This run uses the ASAP7 PDK with modified .lib files. The gates' delay, capacitance and power values were changed, so the results differ from those of the original ASAP7. The other PDK files (.lef, .gds, wire RC) are unchanged.

--- src/rtl/fetch_unit_pkg.sv ---
// Shared definitions for the instruction-fetch sequencer.
// Holds the 2-bit FSM state encoding and the default bus width.
// Imported by fetch_unit.
package fetch_unit_pkg;

  // IDLE samples the PC, REQ holds the memory read, HOLD presents the word.
  typedef enum logic [1:0] {
    ST_IDLE = 2'd0,
    ST_REQ  = 2'd1,
    ST_HOLD = 2'd2
  } fetch_state_t;

  localparam int FETCH_DEFAULT_BUS_WIDTH = 16;

endpackage

--- src/rtl/fetch_unit.sv ---
// Instruction-fetch sequencer between the PC, instruction memory and decoder.
// Latency: 3 cycles per instruction minimum (IDLE, REQ, HOLD); +1 per memory wait or decoder stall cycle.
// Backpressure: holds the instruction in HOLD until instr_ready or jump; the memory request is held until mem_ready.
//
// Ports:
//   clock, reset            rising-edge clock, asynchronous active-high reset
//   pc_value                current PC from the program counter
//   pc_inc/pc_load/pc_in    PC controls, combinational, consumed at the same edge
//   mem_req/mem_addr        registered read request; address stable while requested
//   mem_ready/mem_data      memory response strobe and read data
//   instr_valid/instr       registered instruction register and its valid flag
//   instr_ready             decoder accepts the instruction
//   jump/jump_target        single-cycle redirect strobe and target address
module fetch_unit
  import fetch_unit_pkg::*;
#(
  parameter int BUS_WIDTH = FETCH_DEFAULT_BUS_WIDTH
) (
  input  logic                 clock,
  input  logic                 reset,
  input  logic [BUS_WIDTH-1:0] pc_value,
  output logic                 pc_inc,
  output logic                 pc_load,
  output logic [BUS_WIDTH-1:0] pc_in,
  output logic                 mem_req,
  output logic [BUS_WIDTH-1:0] mem_addr,
  input  logic                 mem_ready,
  input  logic [BUS_WIDTH-1:0] mem_data,
  output logic                 instr_valid,
  output logic [BUS_WIDTH-1:0] instr,
  input  logic                 instr_ready,
  input  logic                 jump,
  input  logic [BUS_WIDTH-1:0] jump_target
);

  fetch_state_t         r_state;
  fetch_state_t         w_next_state;
  logic [BUS_WIDTH-1:0] r_addr;
  logic [BUS_WIDTH-1:0] r_instr;
  logic                 r_flush;

  // Response handling in REQ. A response is only kept if no redirect has
  // been seen since the request went out (r_flush) and none arrives with it.
  logic w_in_req;
  logic w_accept;
  logic w_discard;
  logic w_defer_flush;

  always_comb begin
    w_in_req      = (r_state == ST_REQ);
    w_accept      = w_in_req &  mem_ready & ~jump & ~r_flush;
    w_discard     = w_in_req &  mem_ready & (jump | r_flush);
    // The read cannot be withdrawn, so a redirect during a wait is remembered
    // and the stale word is dropped when it finally arrives.
    w_defer_flush = w_in_req & ~mem_ready & jump;
  end

  // ---------------------------------------------------------------------
  // FSM: state register
  // ---------------------------------------------------------------------
  always_ff @(posedge clock or posedge reset) begin
    if (reset) begin
      r_state <= ST_IDLE;
    end else begin
      r_state <= w_next_state;
    end
  end

  // ---------------------------------------------------------------------
  // FSM: next-state logic
  // ---------------------------------------------------------------------
  always_comb begin
    w_next_state = r_state;
    case (r_state)
      ST_IDLE: begin
        // A jump here loads the PC at this edge; staying in IDLE lets the
        // next sample pick up the new PC value.
        if (jump) begin
          w_next_state = ST_IDLE;
        end else begin
          w_next_state = ST_REQ;
        end
      end
      ST_REQ: begin
        if (w_accept) begin
          w_next_state = ST_HOLD;
        end else if (w_discard) begin
          w_next_state = ST_IDLE;
        end else begin
          w_next_state = ST_REQ;
        end
      end
      ST_HOLD: begin
        // A jump retires the held instruction even without instr_ready.
        if (jump || instr_ready) begin
          w_next_state = ST_IDLE;
        end else begin
          w_next_state = ST_HOLD;
        end
      end
      default: begin
        w_next_state = ST_IDLE;
      end
    endcase
  end

  // ---------------------------------------------------------------------
  // FSM: outputs
  // ---------------------------------------------------------------------
  always_comb begin
    mem_req     = (r_state == ST_REQ);
    mem_addr    = r_addr;
    instr_valid = (r_state == ST_HOLD);
    instr       = r_instr;
    // pc_inc is suppressed whenever jump is high, so the two strobes never
    // overlap and the redirect always wins at the PC.
    pc_inc      = w_accept;
    pc_load     = jump;
    pc_in       = jump_target;
  end

  // ---------------------------------------------------------------------
  // Datapath registers
  // ---------------------------------------------------------------------
  // Fetch address: sampled from the PC only while idle, so mem_addr stays
  // put for the whole request even if the PC is loaded underneath it.
  always_ff @(posedge clock or posedge reset) begin
    if (reset) begin
      r_addr <= '0;
    end else if (r_state == ST_IDLE) begin
      r_addr <= pc_value;
    end
  end

  // Instruction register: written only on an accepted response.
  always_ff @(posedge clock or posedge reset) begin
    if (reset) begin
      r_instr <= '0;
    end else if (w_accept) begin
      r_instr <= mem_data;
    end
  end

  // Flush flag: set by a redirect while waiting, cleared when the
  // outstanding response is consumed (kept or dropped).
  always_ff @(posedge clock or posedge reset) begin
    if (reset) begin
      r_flush <= 1'b0;
    end else if (w_in_req && mem_ready) begin
      r_flush <= 1'b0;
    end else if (w_defer_flush) begin
      r_flush <= 1'b1;
    end
  end

endmodule

--- config.mk ---
export PLATFORM = asap7
export DESIGN_NAME = fetch_unit
export DESIGN_NICKNAME = d
export VERILOG_FILES = /design/src/rtl/fetch_unit_pkg.sv /design/src/rtl/fetch_unit.sv
export SDC_FILE = /design/constraint.sdc
export NUM_CORES = 1
export LEC_CHECK = 0
export ABC_CLOCK_PERIOD_IN_PS = 160
export BC_NLDM_LIB_FILES = /design/modified/asap7sc7p5t_AO_RVT_FF_nldm_211120.lib /design/modified/asap7sc7p5t_INVBUF_RVT_FF_nldm_220122.lib /design/modified/asap7sc7p5t_OA_RVT_FF_nldm_211120.lib /design/modified/asap7sc7p5t_SIMPLE_RVT_FF_nldm_211120.lib /design/modified/asap7sc7p5t_SEQ_RVT_FF_nldm_220123.lib
export BUFFER_PORTS_ARGS = -buffer_cell BUFx2_ASAP7_75t_R
export CAP_MARGIN = 10
export CORE_ASPECT_RATIO = 1.75
export CORE_MARGIN = 2
export CORE_UTILIZATION = 42
export CORNER = BC
export DETAILED_ROUTE_END_ITERATION = 10
export PLACE_DENSITY = 0.85
export SLEW_MARGIN = 20
export SYNTH_ARGS = -nofsm -noshare
export SYNTH_HDL_FRONTEND = slang
export SYNTH_SLANG_ARGS = --single-unit
--- constraint.sdc ---
# times in ps, capacitances in fF
create_clock -name clock -period 160 [get_ports clock]
set_input_delay 32 -clock clock [delete_from_list [all_inputs] [get_ports clock]]
set_output_delay 32 -clock clock [all_outputs]
set_load 5 [all_outputs]
--- asap7_excerpts/config.mk ---
# Some lines of asap7/config.mk
# A value set with ?= is a default, which the design's own settings replace.
export DONT_USE_CELLS          = *x1p*_ASAP7* *xp*_ASAP7*
export DONT_USE_CELLS          += SDF* ICG*
export IO_PLACER_H             ?= M4
export IO_PLACER_V             ?= M5
export MIN_ROUTING_LAYER       ?= M2
export MIN_CLK_ROUTING_LAYER   ?= M4
export MAX_ROUTING_LAYER       ?= M7
--- asap7_excerpts/tech.lef ---
# Some lines of asap7/lef/asap7_tech_1x_201209.lef
LAYER M2
  TYPE ROUTING ;
  DIRECTION HORIZONTAL ;
  WIDTH 0.018 ;
  PITCH 0.045 0.036 ;
END M2
LAYER M3
  TYPE ROUTING ;
  DIRECTION VERTICAL ;
  PITCH 0.036 ;
  WIDTH 0.018 ;
END M3
LAYER M4
  TYPE ROUTING ;
  DIRECTION HORIZONTAL ;
  PITCH 0.048 ;
  WIDTH 0.024 ;
END M4
LAYER M5
  TYPE ROUTING ;
  DIRECTION VERTICAL ;
  PITCH 0.048 ;
  WIDTH 0.024 ;
END M5
LAYER M6
  TYPE ROUTING ;
  DIRECTION HORIZONTAL ;
  PITCH 0.064 ;
  WIDTH 0.032 ;
END M6
LAYER M7
  TYPE ROUTING ;
  DIRECTION VERTICAL ;
  PITCH 0.064 ;
  WIDTH 0.032 ;
  TYPE ROUTING ;
  DIRECTION VERTICAL ;
END M7
# Some lines of asap7/lef/asap7sc7p5t_28_R_1x_220121a.lef
SITE asap7sc7p5t
  CLASS CORE ;
  SIZE 0.054 BY 0.270 ;
END asap7sc7p5t
--- asap7_excerpts/setRC.tcl ---
# Some lines of asap7/setRC.tcl
# Resistance in kohm and capacitance in fF, per um of wire. Final timing uses extracted values instead.
set_layer_rc -layer M2 -resistance 4.62311E-02 -capacitance 1.84542E-01
set_layer_rc -layer M3 -resistance 3.63251E-02 -capacitance 1.53955E-01
set_layer_rc -layer M4 -resistance 2.03083E-02 -capacitance 1.89434E-01
set_layer_rc -layer M5 -resistance 1.93005E-02 -capacitance 1.71593E-01
set_layer_rc -layer M6 -resistance 1.18619E-02 -capacitance 1.76146E-01
set_layer_rc -layer M7 -resistance 1.25311E-02 -capacitance 1.47030E-01
set_wire_rc -signal -resistance 3.23151E-02 -capacitance 1.73323E-01
set_wire_rc -clock -resistance 5.13971E-02 -capacitance 1.44549E-01
--- asap7_excerpts/modified/cells.lib ---
/* modified .lib: these are not the original PDK's values */
/* Excerpt of the modified library that the flow read. Cells: for some kinds of gate, the type with
   the most instances after synthesis of the first run. Some cells of the worst setup path after
   layout of the first run are included. Delay tables are given for some arcs of that path, cut to
   the rows and columns near its slews and loads. The other tables are samples, cut to their first
   index points. All files have the units and conditions of the first. Everything else is left out.
   */
/* /design/modified/asap7sc7p5t_AO_RVT_FF_nldm_211120.lib (modified) */
library (asap7sc7p5t_AO_RVT_FF_nldm_211120) {
  delay_model : table_lookup;
  capacitive_load_unit (1,ff);
  leakage_power_unit : "1pW";
  time_unit : "1ps";
  voltage_unit : "1V";
  nom_voltage : 0.77;
  lu_table_template (delay_template_7x7_x1) {
    variable_1 : input_net_transition;
    variable_2 : total_output_net_capacitance;
  }
  cell (AOI22x1_ASAP7_75t_R) {
    area : 0.1458;
    leakage_power () {
      value : 73.6218;
    }
    pin (Y) {
      direction : output;
      function : "(!A1 * !B1) + (!A1 * !B2) + (!A2 * !B1) + (!A2 * !B2)";
      timing () {
        related_pin : "A1";
        timing_sense : negative_unate;
        timing_type : combinational;
        cell_rise (delay_template_7x7_x1) {
          index_1 ("5, 10, 20");
          index_2 ("0.72, 1.44, 2.88");
          values ( \
            "7.86386, 9.53348, 12.7598", \
            "9.20946, 10.871, 14.1489", \
            "11.6513, 13.5891, 16.8564" \
          );
        }
      }
    }
    pin (A1) {
      direction : input;
      capacitance : 1.4267;
    }
    pin (A2) {
      direction : input;
      capacitance : 1.5886;
    }
    pin (B1) {
      direction : input;
      capacitance : 1.3128;
    }
    pin (B2) {
      direction : input;
      capacitance : 1.48579;
    }
  }
}
/* /design/modified/asap7sc7p5t_INVBUF_RVT_FF_nldm_220122.lib (modified) */
library (asap7sc7p5t_INVBUF_RVT_FF_nldm_211120) {
  lu_table_template (delay_template_7x7_x1) {
    variable_1 : input_net_transition;
    variable_2 : total_output_net_capacitance;
  }
  cell (BUFx2_ASAP7_75t_R) {
    area : 0.0729;
    leakage_power () {
      value : 73.062;
    }
    pin (Y) {
      direction : output;
      function : "A";
    }
    pin (A) {
      direction : input;
      capacitance : 0.698221;
    }
  }
  cell (BUFx3_ASAP7_75t_R) {
    area : 0.08748;
    pin (Y) {
      direction : output;
      function : "A";
      timing () {
        related_pin : "A";
        timing_sense : positive_unate;
        timing_type : combinational;
        cell_rise (delay_template_7x7_x1) {
          index_1 ("20, 40, 80");
          index_2 ("2.88, 5.76");
          values ( \
            "13.8211, 16.1116", \
            "16.6915, 19.0078", \
            "20.4277, 22.8064" \
          );
        }
      }
    }
    pin (A) {
      direction : input;
      capacitance : 0.839151;
    }
  }
  cell (BUFx6f_ASAP7_75t_R) {
    area : 0.1458;
    pin (Y) {
      direction : output;
      function : "A";
      timing () {
        related_pin : "A";
        timing_sense : positive_unate;
        timing_type : combinational;
        cell_rise (delay_template_7x7_x1) {
          index_1 ("20, 40");
          index_2 ("2.88, 5.76, 11.52");
          values ( \
            "12.0794, 13.4301, 15.7405", \
            "14.8232, 16.2117, 18.5801" \
          );
        }
      }
    }
    pin (A) {
      direction : input;
      capacitance : 1.61312;
    }
  }
  cell (INVx1_ASAP7_75t_R) {
    area : 0.04374;
    leakage_power () {
      value : 21.8529;
    }
    pin (Y) {
      direction : output;
      function : "!A";
      timing () {
        related_pin : "A";
        timing_sense : negative_unate;
        timing_type : combinational;
        cell_rise (delay_template_7x7_x1) {
          index_1 ("5, 10, 20");
          index_2 ("0.72, 1.44, 2.88");
          values ( \
            "4.16993, 5.75549, 8.86027", \
            "5.35659, 7.10565, 10.1964", \
            "7.03594, 9.35923, 13.0202" \
          );
        }
      }
    }
    pin (A) {
      direction : input;
      capacitance : 0.567484;
    }
  }
}
/* /design/modified/asap7sc7p5t_OA_RVT_FF_nldm_211120.lib (modified) */
library (asap7sc7p5t_OA_RVT_FF_nldm_211120) {
  lu_table_template (delay_template_7x7_x1) {
    variable_1 : input_net_transition;
    variable_2 : total_output_net_capacitance;
  }
  power_lut_template (power_template_7x7_x1) {
    variable_1 : input_transition_time;
    variable_2 : total_output_net_capacitance;
  }
  cell (OA21x2_ASAP7_75t_R) {
    area : 0.10206;
    leakage_power () {
      value : 99.4501;
    }
    pin (Y) {
      direction : output;
      function : "(A1 * B) + (A2 * B)";
      timing () {
        related_pin : "A1";
        timing_sense : positive_unate;
        timing_type : combinational;
        cell_rise (delay_template_7x7_x1) {
          index_1 ("5, 10, 20");
          index_2 ("1.44, 2.88");
          values ( \
            "14.2021, 16.5", \
            "15.5291, 17.8276", \
            "18.0734, 20.3482" \
          );
        }
      }
      internal_power () {
        related_pin : "B";
        when : "(!A1 * A2)";
        rise_power (power_template_7x7_x1) {
          index_1 ("5, 10, 20");
          index_2 ("1.44, 2.88, 5.76");
          values ( \
            "0.274164, 0.286852, 0.30099", \
            "0.266714, 0.27856, 0.29345", \
            "0.260709, 0.269185, 0.274407" \
          );
        }
      }
    }
    pin (A1) {
      direction : input;
      capacitance : 0.735845;
    }
    pin (A2) {
      direction : input;
      capacitance : 0.771703;
    }
    pin (B) {
      direction : input;
      capacitance : 0.757222;
    }
  }
}
/* /design/modified/asap7sc7p5t_SIMPLE_RVT_FF_nldm_211120.lib (modified) */
library (asap7sc7p5t_SIMPLE_RVT_FF_nldm_250407) {
  lu_table_template (delay_template_7x7) {
    variable_1 : input_net_transition;
    variable_2 : total_output_net_capacitance;
  }
  power_lut_template (power_template_7x7) {
    variable_1 : input_transition_time;
    variable_2 : total_output_net_capacitance;
  }
  cell (AND2x2_ASAP7_75t_R) {
    area : 0.08748;
    cell_leakage_power : 70.3699;
    leakage_power () {
      value : 70.3699;
    }
    pin (Y) {
      direction : output;
      function : "(A * B)";
    }
    pin (A) {
      direction : input;
      capacitance : 0.706909;
    }
    pin (B) {
      direction : input;
      capacitance : 0.721264;
    }
  }
  cell (AND5x2_ASAP7_75t_R) {
    area : 0.2916;
    pin (Y) {
      direction : output;
      function : "(A * B * C * D * E)";
      timing () {
        related_pin : "C";
        timing_sense : positive_unate;
        timing_type : combinational;
        cell_rise (delay_template_7x7) {
          index_1 ("5, 10, 20");
          index_2 ("5.76, 11.52, 23.04");
          values ( \
            "36.5494, 46.1938, 63.3389", \
            "37.5958, 47.2082, 64.354", \
            "39.3835, 49.0008, 66.1505" \
          );
        }
      }
    }
    pin (A) {
      direction : input;
      capacitance : 1.35829;
    }
    pin (B) {
      direction : input;
      capacitance : 1.29825;
    }
    pin (C) {
      direction : input;
      capacitance : 1.33799;
    }
    pin (D) {
      direction : input;
      capacitance : 1.29636;
    }
    pin (E) {
      direction : input;
      capacitance : 1.28171;
    }
  }
  cell (NAND2x1_ASAP7_75t_R) {
    area : 0.08748;
    cell_leakage_power : 35.0509;
    leakage_power () {
      value : 35.0509;
    }
    pin (Y) {
      direction : output;
      function : "(!A) + (!B)";
      timing () {
        related_pin : "A";
        timing_sense : negative_unate;
        timing_type : combinational;
        cell_rise (delay_template_7x7) {
          index_1 ("5, 10, 20");
          index_2 ("0.72, 1.44, 2.88");
          values ( \
            "10.159, 12.7819, 17.8806", \
            "12.3061, 14.9447, 20.0781", \
            "16.1055, 19.2451, 24.5808" \
          );
        }
      }
    }
    pin (A) {
      direction : input;
      capacitance : 1.32715;
    }
    pin (B) {
      direction : input;
      capacitance : 1.32908;
    }
  }
  cell (NOR2x1_ASAP7_75t_R) {
    area : 0.08748;
    cell_leakage_power : 34.4047;
    leakage_power () {
      value : 34.4047;
    }
    pin (Y) {
      direction : output;
      function : "(!A * !B)";
      timing () {
        related_pin : "A";
        timing_sense : negative_unate;
        timing_type : combinational;
        cell_rise (delay_template_7x7) {
          index_1 ("5, 10, 20");
          index_2 ("0.72, 1.44, 2.88");
          values ( \
            "7.07036, 9.03887, 12.889", \
            "8.34035, 10.3717, 14.2411", \
            "9.97651, 12.3984, 16.6979" \
          );
        }
      }
    }
    pin (A) {
      direction : input;
      capacitance : 1.29643;
    }
    pin (B) {
      direction : input;
      capacitance : 1.31399;
    }
  }
  cell (OR5x1_ASAP7_75t_R) {
    area : 0.11664;
    cell_leakage_power : 52.0315;
    leakage_power () {
      value : 52.0315;
    }
    pin (Y) {
      direction : output;
      function : "(A) + (B) + (C) + (D) + (E)";
      timing () {
        related_pin : "A";
        timing_sense : positive_unate;
        timing_type : combinational;
        cell_rise (delay_template_7x7) {
          index_1 ("5, 10");
          index_2 ("0.72, 1.44");
          values ( \
            "12.6812, 14.9468", \
            "14.2881, 16.5534" \
          );
        }
      }
      internal_power () {
        related_pin : "E";
        rise_power (power_template_7x7) {
          index_1 ("5, 10, 20");
          index_2 ("0.72, 1.44, 2.88");
          values ( \
            "0.399936, 0.411141, 0.423406", \
            "0.40115, 0.411697, 0.424374", \
            "0.396795, 0.404593, 0.415976" \
          );
        }
      }
    }
    pin (A) {
      direction : input;
      capacitance : 0.516279;
    }
    pin (B) {
      direction : input;
      capacitance : 0.475455;
    }
    pin (C) {
      direction : input;
      capacitance : 0.473631;
    }
    pin (D) {
      direction : input;
      capacitance : 0.474001;
    }
    pin (E) {
      direction : input;
      capacitance : 0.511101;
    }
  }
  cell (TIEHIx1_ASAP7_75t_R) {
    area : 0.04374;
    cell_leakage_power : 0.605392;
    leakage_power () {
      value : 0.605392;
    }
    pin (H) {
      direction : output;
      function : "1";
    }
  }
}
/* /design/modified/asap7sc7p5t_SEQ_RVT_FF_nldm_220123.lib (modified) */
library (asap7sc7p5t_SEQ_RVT_FF_nldm_220123) {
  lu_table_template (delay_template_7x7) {
    variable_1 : input_net_transition;
    variable_2 : total_output_net_capacitance;
  }
  power_lut_template (passive_power_template_7x1) {
    variable_1 : input_transition_time;
  }
  cell (DFFASRHQNx1_ASAP7_75t_R) {
    area : 0.37908;
    leakage_power () {
      value : 91.5221;
    }
    pin (QN) {
      direction : output;
      function : "IQN";
      timing () {
        related_pin : "CLK";
        timing_sense : non_unate;
        timing_type : rising_edge;
        cell_rise (delay_template_7x7) {
          index_1 ("10, 20");
          index_2 ("0.72, 1.44");
          values ( \
            "49.9967, 54.6013", \
            "53.5168, 58.122" \
          );
        }
      }
    }
    pin (CLK) {
      direction : input;
      capacitance : 0.4629;
      internal_power () {
        when : "(!D * !RESETN * !SETN * !QN)";
        rise_power (passive_power_template_7x1) {
          index_1 ("5, 10");
          values ( \
            "0.498405, 0.491193" \
          );
        }
      }
    }
    pin (D) {
      direction : input;
      capacitance : 0.573555;
    }
    pin (RESETN) {
      direction : input;
      capacitance : 0.738676;
    }
    pin (SETN) {
      direction : input;
      capacitance : 1.0713;
    }
    ff (IQN,IQNN) {
      clear : "!SETN";
      clocked_on : "CLK";
      next_state : "!D";
      preset : "!RESETN";
    }
  }
}
Results with the modified .lib:
# Yosys cells after proc, flatten, opt, wreduce, memory -nomap -nowiden
# Cells that the tools add are included.
dict set report word_totals {
  ff_bits 35
  inputBits 53
  out_inout_bits 52
  wordCells 27
}
dict set report classes {
  n_eq_ne 2
  mux 7
  bitwise_logic 10
  reduce_logical 4
}
# operator count
set op_table {}
lappend op_table {{AND 1 bit} 6}
lappend op_table {{case mux 2 bit (3 select lines)} 1}
lappend op_table {{two-way mux 1 bit} 4}
lappend op_table {{two-way mux 2 bit} 2}
lappend op_table {{inverter 1 bit} 3}
lappend op_table {{== test 2 x 1 -> 1 bit, second input constant} 1}
lappend op_table {{== test 2 bit, second input constant} 1}
lappend op_table {{zero test 2 bit} 1}
lappend op_table {{nonzero test 2 bit} 1}
lappend op_table {{logical AND 1 bit} 1}
lappend op_table {{logical OR 1 bit} 1}
lappend op_table {{bitwise OR 1 bit} 1}

# Longest topological paths before layout
# Gate-level depths: netlist of the first run.
dict set report depth {
  depth_word 6
  ltp_mapped 5
}

# Least setup slack after synthesis of the first run
# OpenSTA, ideal clock, no wires.
dict set report synth_timing {
  path_type {register to register}
  from {reg r_flush}
  to {reg r_instr[7] (netlist: instr[7])}
  path_buffers 1
  path_stages_with_launch 5
  period_less_slack_ps 166.7
  required_time_ps 141.0
  slack_ps -6.7
  arrival_ps 147.7
  setup_time_ps 19.0
  cell_sequence {DFFASRHQNx1 NAND2x2 BUFx3 OR5x1 OA21x2}
}
dict set report synth_between {
  elab_chain_cells 2
}
# item line_no
set synth_rtl {}
lappend synth_rtl {{start, declared} fetch_unit.sv:40} ;# logic r_flush;
lappend synth_rtl {{start signal, assigned} fetch_unit.sv:148} ;# r_flush <= 1'b0;
lappend synth_rtl {{start signal, assigned} fetch_unit.sv:150} ;# r_flush <= 1'b0;
lappend synth_rtl {{start signal, assigned} fetch_unit.sv:152} ;# r_flush <= 1'b1;
lappend synth_rtl {{inverter 1 bit} fetch_unit.sv:51} ;# w_accept = w_in_req & mem_ready & ~jump & ~r_flush;
lappend synth_rtl {{AND 1 bit} fetch_unit.sv:51}
lappend synth_rtl {{end signal, assigned} fetch_unit.sv:140} ;# r_instr <= mem_data;
lappend synth_rtl {{end, declared} fetch_unit.sv:39} ;# logic [BUS_WIDTH-1:0] r_instr;
# Every way passes these cells.
# A chain may end at the register's enable or synchronous reset.

# Worst setup path in the final report of the first run
dict set report layout_timing {
  from {reg r_state[1]}
  to {out pc_inc}
}
dict set report layout_between {
  elab_chain_cells 4
}
# item line_no
set layout_rtl {}
lappend layout_rtl {{start, declared} fetch_unit.sv:36} ;# fetch_state_t r_state;
lappend layout_rtl {{start signal, assigned} fetch_unit.sv:65} ;# r_state <= w_next_state;
lappend layout_rtl {{== test 2 x 1 -> 1 bit} fetch_unit.sv:50} ;# w_in_req = (r_state == ST_REQ);
lappend layout_rtl {{AND 1 bit (3 in series)} fetch_unit.sv:51}
lappend layout_rtl {{end, declared} fetch_unit.sv:22} ;# output logic pc_inc,
# Every way passes these cells.

# Cells and area after synthesis of the first run, for the excerpt's cell types
# lib_cell count total_area_um2
set synth_cell_usage {}
lappend synth_cell_usage {DFFASRHQNx1 35 13.268}
lappend synth_cell_usage {INVx1 34 1.487}
lappend synth_cell_usage {OA21x2 32 3.266}
lappend synth_cell_usage {BUFx2 21 1.531}
lappend synth_cell_usage {NAND2x1 17 1.487}
lappend synth_cell_usage {OR5x1 16 1.866}
lappend synth_cell_usage {BUFx3 4 0.350}
lappend synth_cell_usage {AND2x2 2 0.175}
lappend synth_cell_usage {AND5x2 1 0.292}
lappend synth_cell_usage {AOI22x1 1 0.146}
lappend synth_cell_usage {BUFx6f 1 0.146}
lappend synth_cell_usage {NOR2x1 1 0.087}
lappend synth_cell_usage {TIEHIx1 1 0.044}
lappend synth_cell_usage {{types not in the excerpt (6)} 7 0.787}
lappend synth_cell_usage {total 173 24.932}

# Worst setup path after layout of the first run, arc by arc
# With extracted wires. A load is pins plus wire; the timer also models wire resistance, so a delay can differ from the table's value at that load.
dict set report layout_path_start {
  path_type {register to output}
  launch_clk_at_ps 29.7
}
# lib_cell arc edge_in_out wire_delay_in_ps input_transition_ps load_fF cell_delay_ps
set layout_arcs {}
lappend layout_arcs {DFFASRHQNx1 CLK->QN rise->rise 0.0 17.1 1.11 55.0}
lappend layout_arcs {BUFx3 A->Y rise->rise 0.1 20.7 3.83 14.5}
lappend layout_arcs {AND5x2 C->Y rise->rise 0.4 9.2 3.78 34.0}
lappend layout_arcs {BUFx6f A->Y rise->rise 0.4 20.1 5.41 12.9}
dict set report layout_path_end {
  arrival_ps 147.9
  required_time_ps 128.0
  slack_ps -19.9
}

Results with the modified .lib:
==> results of run 1 <==
[power groups by stage]
stage,sequential [mW],combinational (mW),clock [mW]
after floorplan,0.969,0.892,0
final,0.980,1.42,0.200
after CTS,0.958,1.33,0.205
after detailed placement,0.968,1.20,0
after global placement,0.966,1.19,0
after global routing,0.988,1.48,0.216
[cells by family (layout without fill, tap and decap cells)]
| logic type | Yosys count | in the layout |
|---|---|---|
| AO/OA/AOI/OAI | 35 | 35 |
| buffers and inverters | 62 | 141 |
| other | 1 | 35 |
| flip-flops | 35 | 35 |
| AND/OR/NAND/NOR | 40 | 40 |
[area by class of cell]
class	count	area, um2	share of cell area
Sequential cell	35	13.3	0.366
Multi-Input combinational cell	75	8.72	0.241
Timing Repair Buffer	98	8.33	0.230
Tap cell	74	2.16	0.0596
Inverter	36	1.63	0.0451
Tie cell	35	1.53	0.0423
Clock buffer	7	0.598	0.0165
[how the worst min path moves through the flow]
stage	startpoint	to	slack [ps]	cells past startpoint
detailed placement	mem_ready	r_flush$_DFFE_PP0P_	39	2
finish	mem_ready	r_flush$_DFFE_PP0P_	5	2
CTS	mem_ready	r_flush$_DFFE_PP0P_	3	2
global route	mem_ready	r_flush$_DFFE_PP0P_	2	2
floorplan	mem_ready	r_flush$_DFFE_PP0P_	24	1
global placement	mem_ready	r_flush$_DFFE_PP0P_	39	2
[state kept, by name (all words and copies together), names as in the netlist]
register,flops
mem_addr,16
instr,16
r_state,2
r_flush,1
[synthesized netlist by cell type]
library cell  number
NOR2x1             1
NAND2x1           17
AND5x2             1
OR3x4              1
AND2x2             2
DFFASRHQNx1       35
OA211x2            1
OR5x1             16
NAND2x2            2
OA21x2            32
BUFx2             21
BUFx6f             1
INVx4              1
AOI22x1            1
INVx2              1
AO21x2             1
BUFx3              4
INVx1             34
TIEHIx1            1
[through the flow]
stage / power, mW / cells / instance area (um2)
after floorplan: 1.86 / 207 / 26.6
after global placement: 2.16 / 341 / 33.1
after detailed placement: 2.17 / 341 / 33.1
after CTS: 2.49 / 356 / 35.0
after global routing: 2.68 / 360 / 36.2
final: 2.60 / 360 / 36.2
[worst max-delay path, cell delays in order, from the launching register on]
cell,delay (ps)
DFFASRHQNx1,55
BUFx3,15
AND5x2,34
BUFx6f,13
[repair_timing]
| action | CTS | global route |
|---|---|---|
| resized for setup | 20 | 20 |
| hold endpoints to repair | 0 | 0 |
| gates cloned | 4 | 1 |
| pin swaps | 8 | 5 |
| setup buffers | 4 | 3 |
| endpoints found under the setup margin | 9 | 32 |
[per-layer routing]
layer,up-vias,wire length [um]
M1,734,-
M2,1000,203
M3,126,289
M4,55,64
M5,10,47
M6,0,1
M7,-,0
==> run_results.csv, run 1 <==
group,metric,value,unit
power_and_ir_drop,p_seq_frac,0.376,
floorplanning,initial_core_util,0.436,
worst_setup_path,timing.rr.start,"r_state[0]$_DFF_PP0_",
cells_and_area,synthToLayoutAreaGrowth,45.3,%
grt,grt_overflow_total,0,
route,num_vias,1925,
sta,worst_slew_pin_slew,69.2,ps
sta,hold_viol,0,
synth,synth_top_area_frac,0.532,
place,io_buffer_count,72,
synth,post_synth_xor_area_fraction,0,
route,drtIter0Drc,23,
cells_and_area,fin_util,0.634,
cts,cts.path.max_buffers,2,
place,place_ws,3.29,ps
power_and_ir_drop,p_switching,0.897,mW
sta,fin_skew,3.06,ps
cts,holdBufCountCts,0,
outcome,violations,"negative setup slack",
power_and_ir_drop,p_int,1.71,mW
grt,use_m3,0.103,
cts,cts_tree,"built",
cells_and_area,fillerInstances,299,
sta,tns,-160,ps
worst_setup_path,r2r_cells,6,
power_and_ir_drop,power_frac_clock,0.077,
route,wire_per_inst,1.68,um
synth,synthAdderAreaFrac,0,
synth,synth_comb_area_leader,"simple AND/OR/NAND/NOR gates",
synth,syn_area,24.9,um2
floorplanning,row_count,37,
cts,cts-root-buf,"BUFx2",
worst_setup_path,crit_end,"pc_inc",
sta,whs,4.96,ps
sta,setup_viol,20,
sta,fin_crit,180,ps
floorplanning,core,57.2,um2
grt,grtUsageTotal,0.0529,
run,cap_violations,0,
sta,setup_ws,-19.9,ps
sta,timing.fmax,5560,MHz
cells_and_area,layout-drive-gt1-share,0.556,
route,drc_errors,0,
route,ant_nets,0,
worst_setup_path,crit_path_end_kind,"primary output",
synth,synth_top_cell_by_area,"DFFASRHQNx1",
cells_and_area,antenna_cells,0,
synth,yosys_warnings,1,
worst_setup_path,criticalPathCategory,"flip-flop to primary output",
synth,synth-seq-cells,35,
worst_setup_path,arrival,148,ps
synth,synth_compound_area_frac,0.146,
worst_setup_path,crit_fanout,4,
place,dpl.hpwl,452,um
cts,clock_sinks,35,
grt,grt_busiest_layer,"M3",
grt,grt_first_pass_wirelength,949,um
grt,m4_usage,0.0332,
sta,slew_violations,0,
sta,finalCritPeriodShare,1.12,
power_and_ir_drop,swShare,0.344,
route,vias_per_cell,5.35,
power_and_ir_drop,p_per_area,71900,nW/um2
grt,grt_pass1_vias,1883,
synth,synth_simple_gate_area_share,0.174,
synth,avgSynthCellArea,0.144,um2
cells_and_area,final_common_cell,"BUFx2",
route,drtPass1Iterations,4,
floorplanning,dieArea,139,um2
power_and_ir_drop,vdd_ir_drop_max,35.3,mV
place,gp_congestion,0.542,
outcome,status,"finished with violations",
floorplanning,die_y,14.2,um
cts,clock_latency,30,ps
sta,rsz0062_at_grt,"true",
cells_and_area,layout_common_cells,"BUFx2 (72), DFFASRHQNx1 (35), TIEHIx1 (35), INVx1 (34), OA21x2 (32)",
synth,yosysSeqAreaShare,0.532,
worst_hold_path,hp-class,"input port to flip-flop",
floorplanning,fp.dieW,9.82,um
worst_setup_path,crit_start,"r_state[1]$_DFF_PP0_",
power_and_ir_drop,p_leak,12.7,nW
worst_setup_path,critical_path_required,128,ps
worst_setup_path,r2r-end,"mem_addr[2]$_DFFE_PP0P_",
route,wl,605,um
worst_setup_path,r2r_slack,-10,ps
grt,m2_usage,0.0979,
power_and_ir_drop,pwr-share-comb,0.547,
cts,cts-htree-levels,2,
cells_and_area,nNetsFinal,339,
synth,netlist_instances,173,
sta,relSlewSlack,0.784,
cts,cts_buffers,5,
synth,synth_cell_types,19,
floorplanning,io_pins,105,
grt,grt_max_degree,36,
cts,clkSlewWorstSetupHoldPaths,18,ps
synth,synth_area_leaders,"DFFASRHQNx1 (53%), OA21x2 (13%), OR5x1 (7.5%)",
worst_setup_path,critPathLaunchType,"flip-flop",
Power figures use the tool's default switching activity.
==> run 2, diff against run 1 <==
--- a/config.mk
+++ b/config.mk
@@ -8,12 +8,12 @@
 export ABC_CLOCK_PERIOD_IN_PS = 160
 export BC_NLDM_LIB_FILES = /design/modified/asap7sc7p5t_AO_RVT_FF_nldm_211120.lib /design/modified/asap7sc7p5t_INVBUF_RVT_FF_nldm_220122.lib /design/modified/asap7sc7p5t_OA_RVT_FF_nldm_211120.lib /design/modified/asap7sc7p5t_SIMPLE_RVT_FF_nldm_211120.lib /design/modified/asap7sc7p5t_SEQ_RVT_FF_nldm_220123.lib
-export BUFFER_PORTS_ARGS = -buffer_cell BUFx2_ASAP7_75t_R
 export CAP_MARGIN = 10
 export CORE_ASPECT_RATIO = 1.75
 export CORE_MARGIN = 2
-export CORE_UTILIZATION = 42
+export CORE_UTILIZATION = 56
 export CORNER = BC
 export DETAILED_ROUTE_END_ITERATION = 10
-export PLACE_DENSITY = 0.85
+export DONT_BUFFER_PORTS = 1
+export PLACE_DENSITY = 0.84
 export SLEW_MARGIN = 20
 export SYNTH_ARGS = -nofsm -noshare
--- a/constraint.sdc
+++ b/constraint.sdc
@@ -3,3 +3,3 @@
 set_input_delay 32 -clock clock [delete_from_list [all_inputs] [get_ports clock]]
 set_output_delay 32 -clock clock [all_outputs]
-set_load 5 [all_outputs]
+set_load 10 [all_outputs]
Results with the modified .lib:
==> run 2 against run 1 <==
The run still ends with negative setup slack unresolved. Via count fell by 4.8%. Final cell count fell by 16%. Routed wire length rose by 9.6%. Critical path depth did not move. Critical path type unchanged. Highest routed layer is now M7.
==> run_results.csv, run 2 (synthesis gave the netlist of run 1 again) <==
group,metric,value,unit
cells_and_area,synthToLayoutAreaGrowth,32.3,%
sta,setup_viol,37,
power_and_ir_drop,power_frac_clock,0.075,
cells_and_area,fin_util,0.768,
grt,grt_overflow_total,0,
power_and_ir_drop,p_switching,1.17,mW
cells_and_area,nNetsFinal,290,
sta,whs,2.36,ps
sta,slew_violations,0,
route,drtIter0Drc,10,
floorplanning,core,42.9,um2
worst_hold_path,hp-class,"input port to flip-flop",
power_and_ir_drop,swShare,0.429,
power_and_ir_drop,p_seq_frac,0.364,
power_and_ir_drop,pwr-share-comb,0.561,
cts,cts_tree,"built",
outcome,status,"finished with violations",
sta,worst_slew_pin_slew,61.5,ps
cts,cts-htree-levels,2,
worst_setup_path,critPathLaunchType,"flip-flop",
sta,tns,-323,ps
outcome,violations,"negative setup slack",
sta,rsz0062_at_grt,"true",
power_and_ir_drop,p_per_area,82600,nW/um2
place,io_buffer_count,0,
route,wire_per_inst,2.20,um
worst_setup_path,crit_buf_inv,2,
route,drtPass1Iterations,4,
grt,grt_first_pass_wirelength,1.00,mm
route,wl,663,um
grt,grtUsageTotal,0.0695,
worst_setup_path,max_stage_delay,54,ps
sta,setup_ws,-20.2,ps
worst_setup_path,critical_path_required,128,ps
worst_setup_path,criticalPathCategory,"flip-flop to primary output",
sta,timing.fmax,5550,MHz
floorplanning,die_y,12.8,um
route,num_vias,1833,
run,cap_violations,0,
sta,hold_viol,0,
power_and_ir_drop,vdd_ir_drop_max,26.9,mV
cells_and_area,antenna_cells,0,
place,dpl.hpwl,456,um
power_and_ir_drop,total_power,2.72,mW
floorplanning,initial_core_util,0.581,
cts,clock_latency,29,ps
power_and_ir_drop,p_int,1.56,mW
cts,cts_buffers,5,
sta,finalCritPeriodShare,1.13,
worst_setup_path,arrival,148,ps
cells_and_area,final_cells,302,
route,drc_errors,0,
route,vias_per_cell,6.07,
sta,fin_crit,180,ps
worst_setup_path,cp_slowest_cell,"DFFASRHQNx1",
floorplanning,dieArea,116,um2
sta,fin_skew,3.26,ps
cts,clkSlewWorstSetupHoldPaths,18,ps
cells_and_area,layout-drive-gt1-share,0.504,
floorplanning,fp.dieW,9.04,um
grt,grt_max_degree,36,
worst_setup_path,cp_cell_sequence,"BUFx3, AND5x2, BUFx6f",
cells_and_area,layout_common_cells,"DFFASRHQNx1 (35), TIEHIx1 (35), OA21x2 (32), BUFx2 (25), INVx1 (24)",
power_and_ir_drop,p_leak,11.5,nW
floorplanning,io_pins,105,
grt,grt_pass1_vias,1845,
cts,cts.path.max_buffers,2,
place,dp_cells,258,
worst_setup_path,crit_fanout,3,
cts,clock_sinks,35,
worst_setup_path,r2r_slack,-13,ps
floorplanning,row_count,32,
sta,relSlewSlack,0.808,
place,gp_congestion,0.587,
route,ant_nets,0,
worst_setup_path,crit_path_end_kind,"primary output",
cts,cts-root-buf,"BUFx2",
worst_setup_path,cp_top_family,"flip-flops",
## run 2: cell count changes in the layout (fill, tap and decap cells not counted)
cell     change
NAND2x2      -1
BUFx2       -47
BUFx12f      +1
BUFx3        -9
INVx1       -10
BUFx4f       -1
BUFx5        +2
NAND2x1      +1
INVx2       +11
BUFx6f       +5
## run 2: layout make-up
class | count | area [um2]
Fill cell | 184 | 9.94
Tap cell | 64 | 1.87
Inverter | 36 | 1.79
Sequential cell | 35 | 13.3
Multi-Input combinational cell | 75 | 8.66
Clock inverter | 1 | 0.0437
Clock buffer | 7 | 0.598
Timing Repair Buffer | 49 | 5.22
Tie cell | 35 | 1.53
## run 2: routing by layer
layer	wire length, um	GRT usage	part of all wire
M4	78	0.0362	0.12
M3	326	0.143	0.49
M6	1	0.00335	0.0015
M5	74	0.0410	0.11
M7	2	0.00248	0.0030
M2	180	0.116	0.27
## run 2: worst paths after layout
check	startpoint	end	cells past startpoint
worst max register to register	r_state[0]$_DFF_PP0_	mem_addr[0]$_DFFE_PP0P_	6
worst min register to register	mem_addr[11]$_DFFE_PP0P_	mem_addr[11]$_DFFE_PP0P_	2
max in group asynchronous	reset	mem_addr[6]$_DFFE_PP0P_	3
min in group asynchronous	reset	instr[5]$_DFFE_PP0P_	3
worst min-delay path	instr_ready	r_state[1]$_DFF_PP0_	2
worst max-delay path	r_state[1]$_DFF_PP0_	pc_inc	3
## run 2: repair_timing
item | 4_1_cts | 5_1_grt
cloned | 4 | 0
endpoints found under the setup margin | 35 | 38
setup buffers | 10 | 4
endpoints found under the hold margin | 17 | 5
pin swaps | 4 | 5
hold buffers | 18 | 1
resized for setup | 40 | 3
## run 2: per-stage QoR
step	setup WS, ps	cell area, um2
floorplan	-9.02	26.6
global placement	0.334	27.6
detailed placement	-2.57	27.6
CTS	-19.9	32.4
global route	-26.1	33.0
finish	-20.2	33.0
## run 2: power by group through the flow
| stage | combinational (mW) | sequential [mW] | clock [mW] |
|---|---|---|---|
| 2_1_floorplan | 1.21 | 0.969 | 0 |
| 3_5_place_dp | 1.25 | 0.973 | 0 |
| 6_report | 1.53 | 0.990 | 0.204 |
| 4_1_cts | 1.48 | 0.994 | 0.205 |
| 3_3_place_gp | 1.23 | 0.969 | 0 |
| 5_1_grt | 1.57 | 0.998 | 0.216 |
==> run 3, diff against run 2 <==
Settings changed: SKIP_CTS_REPAIR_TIMING set to 1.
Results with the modified .lib:
==> run 3 against run 2 <==
The flow still finishes with violations (negative setup slack). Critical path depth is the same. Fmax shrank 5.5%. Sequential power grew 0.4%. Routed wire length shrank 5.6%. Core utilization shrank 1.8 points. Count of clock-buffer cells in the layout is the same. Non-clock buffer count shrank 3. Setup slack lost 11 ps. Worst hold slack gained 0.40 ps. Sequential share of layout area grew 0.95 points. Via count shrank 0.38%.
==> run_results.csv, run 3 (synthesis gave the netlist of run 1 again) <==
group,metric,value,unit
cells_and_area,final_cells,299,
worst_setup_path,crit_buf_inv,2,
power_and_ir_drop,p_per_area,82500,nW/um2
cells_and_area,nNetsFinal,287,
route,vias_per_cell,6.11,
route,drtPass1Iterations,4,
worst_setup_path,critical_path_required,128,ps
grt,grt_first_pass_wirelength,836,um
floorplanning,initial_core_util,0.581,
cells_and_area,fillerInstances,187,
outcome,status,"finished with violations",
sta,timing.fmax,5240,MHz
grt,grtUsageTotal,0.0577,
cells_and_area,fin_util,0.751,
grt,grt_overflow_total,0,
cells_and_area,layout-drive-gt1-share,0.502,
floorplanning,row_count,32,
cts,clock_latency,29,ps
sta,rsz0062_at_grt,"true",
cts,clock_sinks,35,
worst_setup_path,critPathLaunchType,"flip-flop",
sta,hold_viol,0,
power_and_ir_drop,total_power,2.66,mW
cells_and_area,antenna_cells,0,
sta,setup_ws,-30.7,ps
place,io_buffer_count,0,
sta,tns,-285,ps
sta,fin_skew,2.98,ps
route,num_vias,1826,
cells_and_area,multi_input_area,8.72,um2
floorplanning,dieArea,116,um2
worst_hold_path,hp-class,"input port to flip-flop",
sta,slew_violations,0,
floorplanning,io_pins,105,
power_and_ir_drop,vdd_ir_drop_max,26.1,mV
grt,grt_pass1_vias,1620,
cells_and_area,synthToLayoutAreaGrowth,29.2,%
cts,cts_tree,"built",
worst_setup_path,crit_path_end_kind,"primary output",
place,gp_congestion,0.587,
cts,cts.path.max_buffers,2,
cts,cts-htree-levels,2,
worst_setup_path,cp_top_family,"flip-flops",
cts,cts-root-buf,"BUFx2",
sta,relSlewSlack,0.801,
worst_setup_path,crit_fanout,7,
worst_setup_path,arrival,159,ps
floorplanning,fp.dieW,9.04,um
sta,worst_slew_pin_slew,63.5,ps
sta,fin_crit,191,ps
route,ant_nets,0,
grt,grt_busiest_layer,"M3",
sta,finalCritPeriodShare,1.19,
grt,use_m3,0.109,
grt,m4_usage,0.0380,
cts,cts_buffers,5,
route,wire_per_inst,2.09,um
worst_setup_path,cp_slowest_cell,"DFFASRHQNx1",
place,dpl.hpwl,456,um
worst_setup_path,max_stage_delay,54,ps
route,wl,626,um
worst_setup_path,cp_cell_sequence,"BUFx3, AND5x2, BUFx6f",
route,drtIter0Drc,30,
run,cap_violations,0,
grt,m2_usage,0.0955,
worst_setup_path,criticalPathCategory,"flip-flop to primary output",
grt,grt_max_degree,36,
sta,setup_viol,26,
place,dp_cells,258,
cells_and_area,layout_common_cells,"DFFASRHQNx1 (35), TIEHIx1 (35), OA21x2 (32), BUFx2 (25), INVx1 (23)",
sta,whs,2.76,ps
cts,clkSlewWorstSetupHoldPaths,18,ps
cells_and_area,seqCellArea,13.3,um2
floorplanning,die_y,12.8,um
route,drc_errors,0,
outcome,violations,"negative setup slack",
floorplanning,core,42.9,um2
power_and_ir_drop,p_leak,10.9,nW
[run 3: cell types whose count changed in the layout (fill, tap and decap cells not counted)]
cell / change
AND2x2: -1
AND2x4: +1
BUFx12f: -1
BUFx3: +5
BUFx6f: -7
INVx1: -1
INVx3: +1
[run 3: final cells by class]
cell class,instances,area share
clock buffer,7,0.0186
clock inverter,1,0.00136
inverter,36,0.0566
multi-input combinational,75,0.271
sequential,35,0.412
tap,64,0.0579
tie,35,0.0475
timing repair buffer,46,0.136
[run 3: stage by stage]
| stage | setup WS [ps] | cell area [um2] |
|---|---|---|
| global route | -36.1 | 32.2 |
| floorplan | -9.02 | 26.6 |
| CTS | -36.0 | 28.3 |
| finish | -30.7 | 32.2 |
| global placement | 0.334 | 27.6 |
| detailed placement | -2.57 | 27.6 |
[run 3: power breakdown]
part / internal, mW / total (mW) / leakage, nW / switching [mW]
clock network: 0.105 / 0.204 / 0.358 / 0.0983
registers: 0.868 / 0.994 / 2.04 / 0.126
logic: 0.533 / 1.46 / 8.49 / 0.927
total: 1.51 / 2.66 / 10.9 / 1.15
[run 3: path summary, 6_finish.rpt]
| kind | from | end | slack [ps] | depth (start not counted) |
|---|---|---|---|---|
| min reg2reg | mem_addr[11]$_DFFE_PP0P_ | mem_addr[11]$_DFFE_PP0P_ | 60 | 2 |
| max | r_state[1]$_DFF_PP0_ | pc_inc | -31 | 3 |
| max in group asynchronous | reset | mem_addr[6]$_DFFE_PP0P_ | 130 | 3 |
| max reg2reg | r_state[0]$_DFF_PP0_ | mem_addr[14]$_DFFE_PP0P_ | -14 | 6 |
| min | instr_ready | r_state[1]$_DFF_PP0_ | 3 | 2 |
| min in group asynchronous | reset | instr[5]$_DFFE_PP0P_ | 7 | 3 |
[run 3: layer usage]
metal,vias to the layer above,wire (um)
M6,0,1
M2,938,173
M3,172,300
M7,-,0
M1,631,-
M4,71,85
M5,14,65
